`config.mk`:
```
export PLATFORM = ihp-sg13g2
export DESIGN_NAME = tmr_fault_injector
export DESIGN_NICKNAME = d
export VERILOG_FILES = /design/src/rtl/tmr_test_pkg.sv /design/src/rtl/tmr_sat_counter.sv /design/src/rtl/tmr_fault_injector.sv
export SDC_FILE = /design/constraint.sdc
export NUM_CORES = 1
export LEC_CHECK = 0
export BUFFER_PORTS_ARGS = -buffer_cell sg13g2_buf_2
export CELL_PAD_IN_SITES_DETAIL_PLACEMENT = 0
export CELL_PAD_IN_SITES_GLOBAL_PLACEMENT = 1
export CORE_ASPECT_RATIO = 1.4
export CORE_MARGIN = 17
export CORE_UTILIZATION = 45
export DETAILED_ROUTE_END_ITERATION = 16
export PLACE_DENSITY_LB_ADDON = 0.1
export SYNTH_ARGS = -nofsm -noshare
export SYNTH_HDL_FRONTEND = slang
export SYNTH_SLANG_ARGS = --single-unit
```
`constraint.sdc`:
```
create_clock -name clk_i -period 2.2 [get_ports clk_i]
set_input_delay 0.44 -clock clk_i [delete_from_list [all_inputs] [get_ports clk_i]]
set_output_delay 0.44 -clock clk_i [all_outputs]
set_load 0.1 [all_outputs]
```
`src/rtl/tmr_test_pkg.sv`:
```
// Shared types and helpers for the TMR fault-injection test block.
// The injector FSM states and the counter saturation helper live here.
package tmr_test_pkg;

   typedef enum logic [1:0] {
      IDLE   = 2'd0,
      INJECT = 2'd1,
      DONE   = 2'd2
   } inj_state_e;

   // True when the low w bits of v are all ones (counter at its ceiling).
   function automatic logic at_max(input logic [31:0] v, input int w);
      return v == (32'hFFFF_FFFF >> (32 - w));
   endfunction

endpackage

```
`src/rtl/tmr_sat_counter.sv`:
```
// Saturating event counter with synchronous clear; clear beats increment.
module tmr_sat_counter
   import tmr_test_pkg::*;
#(
   parameter int CNT_W = 16
) (
   input  logic             clk_i,
   input  logic             rst_i,
   input  logic             inc_i,
   input  logic             clr_i,
   output logic [CNT_W-1:0] cnt_o
);

   logic [CNT_W-1:0] cnt_q, cnt_d;

   always_comb begin
      cnt_d = cnt_q;
      if (clr_i)
         cnt_d = '0;
      else if (inc_i && !at_max(32'(cnt_q), CNT_W))
         cnt_d = cnt_q + CNT_W'(1);
   end

   always_ff @(posedge clk_i or posedge rst_i) begin
      if (rst_i)
         cnt_q <= '0;
      else
         cnt_q <= cnt_d;
   end

   assign cnt_o = cnt_q;

endmodule

```
`src/rtl/tmr_fault_injector.sv`:
```
// Replicates source data onto an M*N voter bus, flips one bit of one replica on
// command for a set number of cycles, and scores whether the voter warned.
//
// state  | meaning
// IDLE   | clean replication, waiting for a legal injection request
// INJECT | one mask bit set, faulty replica on rep_o, sampling warn_i
// DONE   | one-cycle wrap-up, bumps detected or missed counter
module tmr_fault_injector
   import tmr_test_pkg::*;
#(
   parameter int M      = 3,
   parameter int N      = 4,
   parameter int HOLD_W = 8,
   parameter int CNT_W  = 16
) (
   input  logic                 clk_i,
   input  logic                 rst_i,
   input  logic [N-1:0]         data_i,
   output logic [M*N-1:0]       rep_o,
   input  logic                 inj_start_i,
   input  logic [$clog2(M)-1:0] inj_replica_i,
   input  logic [$clog2(N)-1:0] inj_bit_i,
   input  logic [HOLD_W-1:0]    inj_hold_i,
   output logic                 inj_busy_o,
   output logic                 inj_done_o,
   input  logic                 warn_i,
   input  logic [N-1:0]         voted_i,
   output logic                 mismatch_o,
   input  logic                 cnt_clr_i,
   output logic [CNT_W-1:0]     det_cnt_o,
   output logic [CNT_W-1:0]     miss_cnt_o
);

   localparam int MW = M * N;
   localparam logic [MW-1:0] ONE = MW'(1);

   inj_state_e        state_q, state_d;
   logic [HOLD_W-1:0] hold_q, hold_d;
   logic [MW-1:0]     mask_q, mask_d;
   logic              seen_q, seen_d;
   logic [MW-1:0]     rep_q;
   logic [N-1:0]      clean_q;
   logic              mismatch_q;

   always_comb begin
      state_d = state_q;
      hold_d  = hold_q;
      mask_d  = mask_q;
      seen_d  = seen_q;
      unique case (state_q)
         IDLE: begin
            if (inj_start_i && int'(inj_replica_i) < M && int'(inj_bit_i) < N) begin
               state_d = INJECT;
               hold_d  = (inj_hold_i == '0) ? HOLD_W'(1) : inj_hold_i;
               mask_d  = ONE << (int'(inj_replica_i) * N + int'(inj_bit_i));
               seen_d  = 1'b0;
            end
         end
         INJECT: begin
            seen_d = seen_q | warn_i;
            if (hold_q <= HOLD_W'(1)) begin
               mask_d  = '0;
               state_d = DONE;
            end else begin
               hold_d = hold_q - HOLD_W'(1);
            end
         end
         DONE:    state_d = IDLE;
         default: state_d = IDLE;
      endcase
   end

   // rep uses the next mask so the fault lands the cycle after acceptance.
   always_ff @(posedge clk_i or posedge rst_i) begin
      if (rst_i) begin
         state_q    <= IDLE;
         hold_q     <= '0;
         mask_q     <= '0;
         seen_q     <= 1'b0;
         rep_q      <= '0;
         clean_q    <= '0;
         mismatch_q <= 1'b0;
      end else begin
         state_q    <= state_d;
         hold_q     <= hold_d;
         mask_q     <= mask_d;
         seen_q     <= seen_d;
         rep_q      <= {M{data_i}} ^ mask_d;
         clean_q    <= data_i;
         mismatch_q <= (voted_i != clean_q);
      end
   end

   tmr_sat_counter #(.CNT_W(CNT_W)) u_det_cnt (
      .clk_i (clk_i),
      .rst_i (rst_i),
      .inc_i ((state_q == DONE) && seen_q),
      .clr_i (cnt_clr_i),
      .cnt_o (det_cnt_o)
   );

   tmr_sat_counter #(.CNT_W(CNT_W)) u_miss_cnt (
      .clk_i (clk_i),
      .rst_i (rst_i),
      .inc_i ((state_q == DONE) && !seen_q),
      .clr_i (cnt_clr_i),
      .cnt_o (miss_cnt_o)
   );

   assign rep_o      = rep_q;
   assign inj_busy_o = (state_q != IDLE);
   assign inj_done_o = (state_q == DONE);
   assign mismatch_o = mismatch_q;

endmodule

```
After elaboration in Yosys (flattened, before gate mapping) --
Cells that the tools add are included.
Storage, ports and cells: ROM bits 0, RAM bits 0, output and inout bits 47, input port bits 25, register bits 72, memories kept 0, word-level logic and storage cells 59, bits in latches 0
Operators by class: eq/ne operators 8, reductions and logical operators 17, magnitude comparators 2, add/sub/neg operators 4, div/mod/pow operators 0, $mul 0, mux-type cells 16, bitwise logic cells 2, shifts and indexed selects 1
Operators with widths (count):
- $mux 16 | 4
- $add 16x1->16 const B | 2
- $eq 16x16->1 const B | 2
- $mux 12 | 2
- $mux 8 | 3
- $pmux 12 s2 | 1
- $pmux 8 s2 | 1
- $shl 1x5->12 const A | 1
- $xor 12x12->12 | 1
- $le 8x1->1 const B | 1
- $logic_not 8->1 | 1
- $reduce_bool 2->1 | 4
- $sub 8x1->8 const B | 1
- $ne 2x2->1 const B | 3
- $add 4x2->5 | 1
- $logic_and 1x1->1 | 5
- $mux 2 | 2
- $ne 4x4->1 | 1
- $pmux 2 s2 | 1
- $reduce_and 2->1 | 2
- $logic_not 1->1 | 3
- $reduce_and 3->1 | 1
- $eq 2x1->1 const B | 1
- $eq 2x2->1 const B | 1
- 5 further kinds | 5

Depth between registers and ports, before layout --
Gate-level depths: netlist of run 1.
depth in word-level cells 5, mapped depth 7, depth with buffers taken out 5

By module --
Synthesis of run 1 repeated with hierarchy kept, for this count alone.
Unflattened totals: cells, all modules 404, area, all modules 6722.1 µm²
Modules (own cells, without submodules):
- tmr_fault_injector | area each 3644.9 µm², times used 1, cells an instance 214, sequential area each 1959.6 µm²
- tmr_sat_counter | area each 1538.6 µm², times used 2, cells an instance 95, sequential area each 783.8 µm²

Worst setup path after synthesis of run 1 --
OpenSTA, ideal clock, no wires.
path kind register to register, from register u_det_cnt.cnt_q[3] (netlist: u_det_cnt.cnt_o[3]), to register u_det_cnt.cnt_q[4] (netlist: u_det_cnt.cnt_o[4]), period minus slack after synthesis 1.478 ns, data required time 2.078 ns, setup time 0.122 ns, buffers on the path 1, slack 0.722 ns, data arrival time 1.356 ns, cell stages (with the launch flop) 6, path through dfrbpq_1 > buf_8 > nand4_1 > nor4_2 > nand3b_1 > mux2_1
Between the ends: cells in the longest elaborated chain, start to end 4, elaborated cells between the ends (all ways) 7, classes of those cells add/sub: 1; eq/ne: 1; mux: 2; reduce/logical: 3
Ends and longest elaborated chain:
- start, declared | RTL line tmr_sat_counter.sv:14 | logic [CNT_W-1:0] cnt_q, cnt_d;
- start signal, assigned | RTL line tmr_sat_counter.sv:28 | cnt_q <= cnt_d;
- parallel branches: the longest is 4 deep, another holds $add 16x1->16
Parallel ways; which one is timed is not known. The select of a mux whose other input is x is not followed. A chain may end at the register's enable or synchronous reset.

Worst setup path after layout of run 1 --
from register state_q[0], to register rep_q[10] (netlist: rep_o[10])
Between the ends: cells in the longest elaborated chain, start to end 3, elaborated cells between the ends (all ways) 4, classes of those cells eq/ne: 1; mux: 1; bitwise: 1; reduce/logical: 1
Ends and longest elaborated chain:
- start, declared | RTL line tmr_fault_injector.sv:37 | inj_state_e state_q, state_d;
- start signal, assigned | RTL line tmr_fault_injector.sv:84 | state_q <= state_d;
- $eq 2x1->1 / $logic_not 2->1 (equally long branches) | RTL line tmr_fault_injector.sv:50 | unique case (state_q)
- $pmux 12 s2 (*) | RTL line tmr_fault_injector.sv:50
- $xor 12x12->12 (*) | RTL line tmr_fault_injector.sv:88 | rep_q <= {M{data_i}} ^ mask_d;
- end signal, assigned | RTL line tmr_fault_injector.sv:88
- end, declared | RTL line tmr_fault_injector.sv:41 | logic [MW-1:0] rep_q;
Mark *: on every way between the ends. The rest lies on a longest branch, timed or not.

==> impl_metrics.tcl, run 1 <==
set metrics [dict create \
    setup_violations 0 \
    grt_max_degree 17 \
    ys_warn_count 1 \
    drv_cap 0 \
    antenna_found_initial 0 \
    cp_cell_sequence "nor2b_1 -> nand3_1 -> buf_1 -> buf_1 -> buf_1 -> and4_1 -> a221oi_1" \
    wirelength_um 14600 \
    n_antenna_cell 0 \
    violations "fanout limit" \
    drt-pass1-iter-count 5 \
    grt_pass1_vias 3557 \
    nets 566 \
    start_kind "flop" \
    clock_path_buffers 2 \
    taps 0 \
    clk_pin_slew_ns 0.03 \
    outcome "finished, violations left" \
    slew-limit-headroom_pct 85.4 \
    tightest_slew_ns 0.366 \
    cts-htree-levels 4 \
    place_congestion 0.483 \
    worst-path-stages 7 \
    synth_top_cell_by_area "dfrbpq_1" \
    fmax_mhz 632 \
    antenna_left 0 \
    area_growth_pct 18.8 \
    crit_family "simple AND/OR/NAND/NOR gates" \
    crit_buf_inv 3 \
    synth_ff_type "dfrbpq_1" \
    postCtsResizedCells 0 \
    syn_inst 452 \
    crit_fanout 8 \
    grt_usage_pct 7.86 \
    synth_nets 477 \
    p_per_area_nw_per_um2 504 \
    synth_area_per_cell_um2 16.2 \
    cts_tree "built" \
    cts_root_buf "buf_8" \
    critPathLaunch "state_q[0]" \
    finalMaxSlewViolations 0 \
    ys_ff_latch 72 \
    start_util_pct 46.3 \
    critical-path-max-stage-delay_ns 0.30 \
    r2r-start "state_q[0]" \
    stdcell_area_um2 8690 \
    critPathSlowestCell "nor2b_1" \
    period_needed_ns 1.58 \
    cp.arrival_ns 1.73 \
    drc 0 \
    ff2ff_path_depth 7 \
    reg2reg_to "rep_o[10]" \
    fin_crit_sh_pct 71.9 \
    synth_seq_area_share_pct 48.3 \
    first_iter_violations 274 \
    reg2reg_slack_ns 0.62 \
    drive_gt1_share_pct 17.0 \
    setup_tns_ns 0 \
    die_height_um 185 \
    post_synth_num_cell_types 31 \
    io_buffers 71 \
    hp-class "in -> reg" \
    ir_drop_uv 7880 \
    ioPinCount 72 \
    cts_made_buffers 17 \
    drv_fanout 1 \
    dr_total_vias 3661 \
    dp_hpwl_um 11200 \
    hold_viol_final 0 \
    worstPathRequired_ns 2.34 \
    rows 39 \
    synth.top_cell.area_share_pct 48.3 \
    fillers 883 \
    placed_area_um2 7890 \
    hold_buffers 0 \
    rsz0062_at_grt "no" \
    path_class "reg -> reg" \
    core_area_um2 15800 \
    synthTopCellsByArea "dfrbpq_1 (48%), nand4_1 (4.0%), mux2_1 (4.0%), a21oi_1 (3.6%), nand3_1 (3.6%)" \
    skew_ns 0.00451 \
    end_kind "flop" \
    numClockSinks 72 \
    clk_latency_ns 0.29 \
    cts_setup_buffers 0 \
    p_leak_nw 492 \
    crit_top_cell "buf_1" \
    wl_per_cell_um 26.7 \
    die-area_um2 26200 \
    globalRouteOverflowTotal 0 \
    grt_pass1_wl_um 23300 \
    viasPerCell 6.69 \
    die_x_um 142 \
    crit_end "rep_o[10]" \
    syn_area_um2 7310 \
]
## power by group
group / total, mW / internal, mW / switching [mW]
Combinational: 0.667 / 0.197 / 0.470
Clock: 1.54 / 1.10 / 0.446
Sequential: 2.16 / 2.06 / 0.106
## state kept, by name, indices dropped and copies added, names as in the netlist
name,flops
mask_q,12
state_q,2
clean_q,4
hold_q,8
u_det_cnt.cnt_o,16
mismatch_o,1
rep_o,12
u_miss_cnt.cnt_o,16
seen_q,1
## synth_stat cells (7+ instances only)
cell type   n
dfrbpq_1   72
a21oi_1    29
nand3_1    29
inv_1      28
nor2_1     28
buf_1      27
nand4_1    27
o21ai_1    27
nor2b_1    23
nand2_1    19
nor3_1     18
and4_1     16
mux2_1     16
a221oi_1   14
nor4_1     11
nand2b_1   10
and2_1      9
buf_2       7
## area by class of cell
class / count / area, µm² / area share (%)
Multi-Input combinational cell: 315 / 3310 / 38.1
Sequential cell: 72 / 3530 / 40.6
Clock buffer: 17 / 749 / 8.63
Clock inverter: 8 / 43.5 / 0.501
Timing Repair Buffer: 107 / 905 / 10.4
Inverter: 28 / 152 / 1.75
## routing by layer
layer,up-vias,wire [µm],GRT usage (%)
Metal5,-,0,0
Metal4,0,480,0
Metal3,92,5630,10.3
Metal2,1692,8490,22.4
Metal1,1877,-,-
## kinds of logic after synthesis
family | Yosys count | synth area share, %
buffers and inverters | 65 | 6.48
flip-flops | 72 | 48.3
AO/OA/AOI/OAI | 79 | 11.2
XOR/XNOR | 4 | 0.794
multiplexers | 16 | 3.97
AND/OR/NAND/NOR | 216 | 29.3
## layout by cell type, fill, tap and decap left out, types with 3 or more instances in the layout
cell and count:
and4_1 16, nor2b_1 23, nand4_1 27, nor4_1 11, dfrbpq_1 72, inv_1 36
and3_1 3, or3_1 5, nand2_1 19, mux2_1 16, xnor2_1 4, and2_1 9
buf_16 16, a221oi_1 14, nand2b_1 10, or4_1 4, buf_1 36, o21ai_1 27
nand3_1 29, nor3_1 18, nor2_1 28, a22oi_1 6, nand3b_1 6, buf_2 71
or2_1 4, a21oi_1 29
## worst min-delay path by stage
stage | from | end | slack [ns] | depth (start not counted)
6_report | data_i[2] | clean_q[2] | 0.29 | 1
5_1_grt | data_i[0] | clean_q[0] | 0.28 | 1
4_1_cts | data_i[0] | clean_q[0] | 0.27 | 1
3_5_place_dp | mask_q[5] | mask_q[5] | 0.30 | 2
3_3_place_gp | mask_q[9] | mask_q[9] | 0.29 | 2
2_1_floorplan | mask_q[5] | mask_q[5] | 0.27 | 2
## through the flow
stage	power, mW	worst slack (ns)	instances	hold slack (ns)	util, %
global placement	2.83	0.713	522	0.290	50.0
CTS	4.40	0.598	547	0.271	55.0
finish	4.37	0.618	547	0.290	55.0
detailed placement	2.84	0.649	522	0.298	50.0
floorplan	2.69	0.298	452	0.273	-
global route	4.52	0.494	547	0.277	55.0
Note: power is estimated with default switching activity, not from simulation.
==> run 2: changes to the inputs <==
==> constraint.sdc (replaced) <==
create_clock -name clk_i -period 1.5 [get_ports clk_i]
set_input_delay 0.3 -clock clk_i [delete_from_list [all_inputs] [get_ports clk_i]]
set_output_delay 0.3 -clock clk_i [all_outputs]
set_load 0.1 [all_outputs]
==> impl_metrics.tcl, run 2 (synthesis results as in run 1) <==
set metrics [dict create \
    viasPerCell 6.40 \
    end_kind "output pin" \
    drc 0 \
    antenna_left 0 \
    clk_pin_slew_ns 0.03 \
    first_iter_violations 205 \
    final_cell_mix "buf_2 (76), dfrbpq_1 (72), buf_1 (47)" \
    grt_pass1_wl_um 24000 \
    cts_tree "built" \
    power.total_mw 6.45 \
    dp_hpwl_um 11500 \
    drv_fanout 1 \
    tightest_slew_ns 0.424 \
    slew-limit-headroom_pct 83.1 \
    final_util_pct 56.0 \
    die_x_um 142 \
    grt_max_degree 17 \
    critPathLaunch "state_q[1]" \
    wl_per_cell_um 26.4 \
    top_layer "Metal4" \
    antenna_found_initial 0 \
    finalMaxSlewViolations 0 \
    p_per_area_nw_per_um2 730 \
    cp.arrival_ns 1.07 \
    hold_buffers 0 \
    worstPathRequired_ns 1.20 \
    grt_usage_pct 8.06 \
    final_common_cell "buf_2" \
    die_height_um 185 \
    numClockSinks 72 \
    dp.cells 539 \
    nets 583 \
    outcome "finished, violations left" \
    rows 39 \
    place_congestion 0.474 \
    p_leak_nw 481 \
    drive_gt1_share_pct 17.9 \
    wirelength_um 14900 \
    path_class "reg -> out" \
    clk_latency_ns 0.29 \
    start_kind "flop" \
    grt_pass1_vias 3650 \
    worstHoldStart "data_i[2]" \
    drv_cap 0 \
    io_buffers 71 \
    hold_viol_final 0 \
    fin_cells 564 \
    period_needed_ns 1.37 \
    ioPinCount 72 \
    crit_fanout 6 \
    taps 0 \
    drt-pass1-iter-count 4 \
    fmax_mhz 731 \
    die-area_um2 26200 \
    setup_violations 0 \
    area_growth_pct 20.8 \
    wl_metal3_um 5870 \
    fin_crit_sh_pct 91.2 \
    setup_tns_ns 0 \
    wl_metal2_um 8720 \
    globalRouteOverflowTotal 0 \
    cts_root_buf "buf_8" \
    clock_path_buffers 2 \
    r2r-start "state_q[1]" \
    core_area_um2 15800 \
    ir_drop_uv 8210 \
    dr_total_vias 3607 \
    wl_metal4_um 315 \
    cts-htree-levels 4 \
    violations "fanout limit" \
    n_antenna_cell 0 \
    hp-class "in -> reg" \
    cts_made_buffers 17 \
    skew_ns 0.00392 \
    rsz0062_at_grt "no" \
    start_util_pct 46.3 \
]
==> run 2: cell types whose count changed in the layout (fill, tap and decap cells not counted) <==
| cell | delta |
|---|---|
| inv_2 | +1 |
| nor2_2 | +1 |
| buf_1 | +11 |
| buf_2 | +5 |
| buf_4 | +1 |
| inv_1 | -1 |
| nor2_1 | -1 |
==> run 2: repair_timing <==
item / in CTS / in global routing
hold endpoints to repair: 0 / 0
resized for setup: 0 / 2
endpoints found under the setup margin: 0 / 2
setup buffers: 0 / 0
==> run 2: path summary, 6_finish.rpt <==
kind / end / slack (ns) / cells after the start
max: inj_done_o / 0.13 / 4
min: clean_q[2] / 0.15 / 1
max reg2reg: u_miss_cnt.cnt_o[11] / 0.22 / 6
min reg2reg: mask_q[5] / 0.30 / 2
max in group asynchronous: mask_q[3] / 0.78 / 4
min in group asynchronous: hold_q[0] / 0.26 / 2
==> run 2: layer usage <==
metal   global-route usage, %  vias up
Metal1                      -     1914
Metal2                   22.3     1625
Metal3                   11.2       68
Metal4                      0        0
Metal5                      0        -
==> run 2: layout make-up <==
cell class	instances	area, µm²
multi-input cells	315	3310
clock inverters	8	43.5
repair buffers	124	1050
inverters	28	154
fillers	893	6950
flip-flops and latches	72	3530
clock buffers	17	749
==> run 2: per-stage QoR <==
step | area [µm²] | hold slack (ns) | setup slack (ns)
after floorplan | 7310 | 0.273 | 0.0217
after global placement | 8030 | 0.288 | 0.266
after detailed placement | 8030 | 0.295 | 0.229
after CTS | 8820 | 0.129 | 0.0377
after global routing | 8830 | 0.122 | 0.0124
final | 8830 | 0.151 | 0.132
==> run 2: critical path, stage by stage, from the launching register on <==
cell and delay, ns:
dfrbpq_1 0.24, nand2b_1 0.12, inv_1 0.06, buf_1 0.15
buf_4 0.21
==> run 2: power breakdown <==
part	switching (mW)	internal (mW)	total, mW
clock network	0.686	1.61	2.29
registers	0.148	3.02	3.17
logic	0.691	0.295	0.986
==> run 3: changes to the inputs <==
--- a/config.mk
+++ b/config.mk
@@ -12,7 +12,7 @@
 export CORE_MARGIN = 17
 export CORE_UTILIZATION = 45
 export DETAILED_ROUTE_END_ITERATION = 16
-export PLACE_DENSITY_LB_ADDON = 0.1
+export PLACE_DENSITY = 0.86
 export SYNTH_ARGS = -nofsm -noshare
 export SYNTH_HDL_FRONTEND = slang
 export SYNTH_SLANG_ARGS = --single-unit
==> impl_metrics.tcl, run 3 (synthesis results as in run 1) <==
set metrics [dict create \
    setup_tns_ns 0 \
    ff2ff_path_depth 6 \
    cts_setup_buffers 0 \
    hp-class "in -> reg" \
    n_antenna_cell 0 \
    fillers 892 \
    gr-usage-metal3_pct 10.8 \
    cp.arrival_ns 1.02 \
    viasPerCell 6.61 \
    cts-htree-levels 4 \
    violations "fanout limit" \
    drt-pass1-iter-count 4 \
    clk_latency_ns 0.29 \
    grt_pass1_vias 3593 \
    cts_tree "built" \
    die_x_um 142 \
    ir_drop_uv 4820 \
    dr_total_vias 3695 \
    end_kind "output pin" \
    first_iter_violations 317 \
    clock_path_buffers 2 \
    outcome "finished, violations left" \
    grt_usage_pct 7.85 \
    drc 0 \
    ioPinCount 72 \
    taps 0 \
    final_util_pct 55.8 \
    cts_made_buffers 17 \
    dp_hpwl_um 11200 \
    drv_fanout 1 \
    final_common_cell "buf_2" \
    p_leak_nw 484 \
    clk_pin_slew_ns 0.03 \
    antenna_found_initial 0 \
    rows 39 \
    rsz0062_at_grt "no" \
    grt.metal4_usage_pct 0 \
    numClockSinks 72 \
    tightest_slew_ns 0.388 \
    min_path_cells 1 \
    cts_root_buf "buf_8" \
    grt_pass1_wl_um 23300 \
    start_util_pct 46.3 \
    core_area_um2 15800 \
    fmax_mhz 760 \
    p_per_area_nw_per_um2 731 \
    setup_violations 0 \
    holdWs_ns 0.148 \
    path_class "reg -> out" \
    start_kind "flop" \
    skew_ns 0.00562 \
    worstPathRequired_ns 1.20 \
    fin_crit_sh_pct 87.7 \
    nets 578 \
    wl_per_cell_um 25.8 \
    grt_max_degree 17 \
    globalRouteOverflowTotal 0 \
    crit_fanout 6 \
    drv_cap 0 \
    wirelength_um 14400 \
    slew-limit-headroom_pct 84.5 \
    die-area_um2 26200 \
    io_buffers 71 \
    busiest_layer "Metal2" \
    gr-usage-metal2_pct 21.8 \
    place_congestion 0.480 \
    period_needed_ns 1.32 \
    dp.cells 534 \
    antenna_left 0 \
    final_cell_mix "buf_2 (78), dfrbpq_1 (72), buf_1 (40)" \
    finalMaxSlewViolations 0 \
    hold_viol_final 0 \
    die_height_um 185 \
    fin_cells 559 \
    drive_gt1_share_pct 18.4 \
    area_growth_pct 20.4 \
]
==> run 3: cell types whose count changed in the layout (fill, tap and decap cells not counted), sizes merged <==
cell and delta:
buf -5
==> run 3: layout make-up <==
| cell class | instances | area (µm²) | area share, % |
|---|---|---|---|
| Clock inverter | 8 | 43.5 | 0.495 |
| Timing Repair Buffer | 119 | 1010 | 11.5 |
| Multi-Input combinational cell | 315 | 3310 | 37.6 |
| Inverter | 28 | 154 | 1.75 |
| Sequential cell | 72 | 3530 | 40.1 |
| Clock buffer | 17 | 749 | 8.52 |
==> run 3: what timing repair did <==
| item | CTS | global route |
|---|---|---|
| setup endpoints to repair | 0 | 1 |
| resized for setup | 0 | 1 |
| hold buffers | 0 | 0 |
==> run 3: metal layers <==
layer | vias up | wire [µm]
Metal1 | 1901 | -
Metal2 | 1687 | 8230
Metal3 | 102 | 5520
Metal4 | 5 | 635
Metal5 | - | 33
==> run 3: path summary, 6_finish.rpt <==
check | startpoint | to | slack, ns
min reg2reg | mask_q[6] | mask_q[6] | 0.30
min | data_i[0] | clean_q[0] | 0.15
max in group asynchronous | rst_i | u_det_cnt.cnt_o[5] | 0.81
max reg2reg | state_q[0] | u_miss_cnt.cnt_o[11] | 0.24
max | state_q[0] | inj_busy_o | 0.18
min in group asynchronous | rst_i | seen_q | 0.26
==> run 3: power breakdown <==
group          switching [mW]  internal, mW
clock                   0.666          1.61
combinational           0.697         0.297
sequential              0.145          3.02
total                    1.51          4.92
==> run 3: stage by stage <==
stage | cell area [µm²] | power [mW] | setup WS, ns
5_1_grt | 8800 | 6.69 | 0.0814
3_5_place_dp | 8000 | 4.18 | 0.213
4_1_cts | 8790 | 6.47 | 0.0561
6_report | 8800 | 6.43 | 0.184
2_1_floorplan | 7310 | 3.94 | 0.0217
3_3_place_gp | 8000 | 4.15 | 0.216
==> run 3: critical path: stages (launching register included) <==
cell,delay [ns]
dfrbpq_1,0.22
nor2_2,0.14
buf_2,0.14
inv_1,0.04
buf_2,0.19
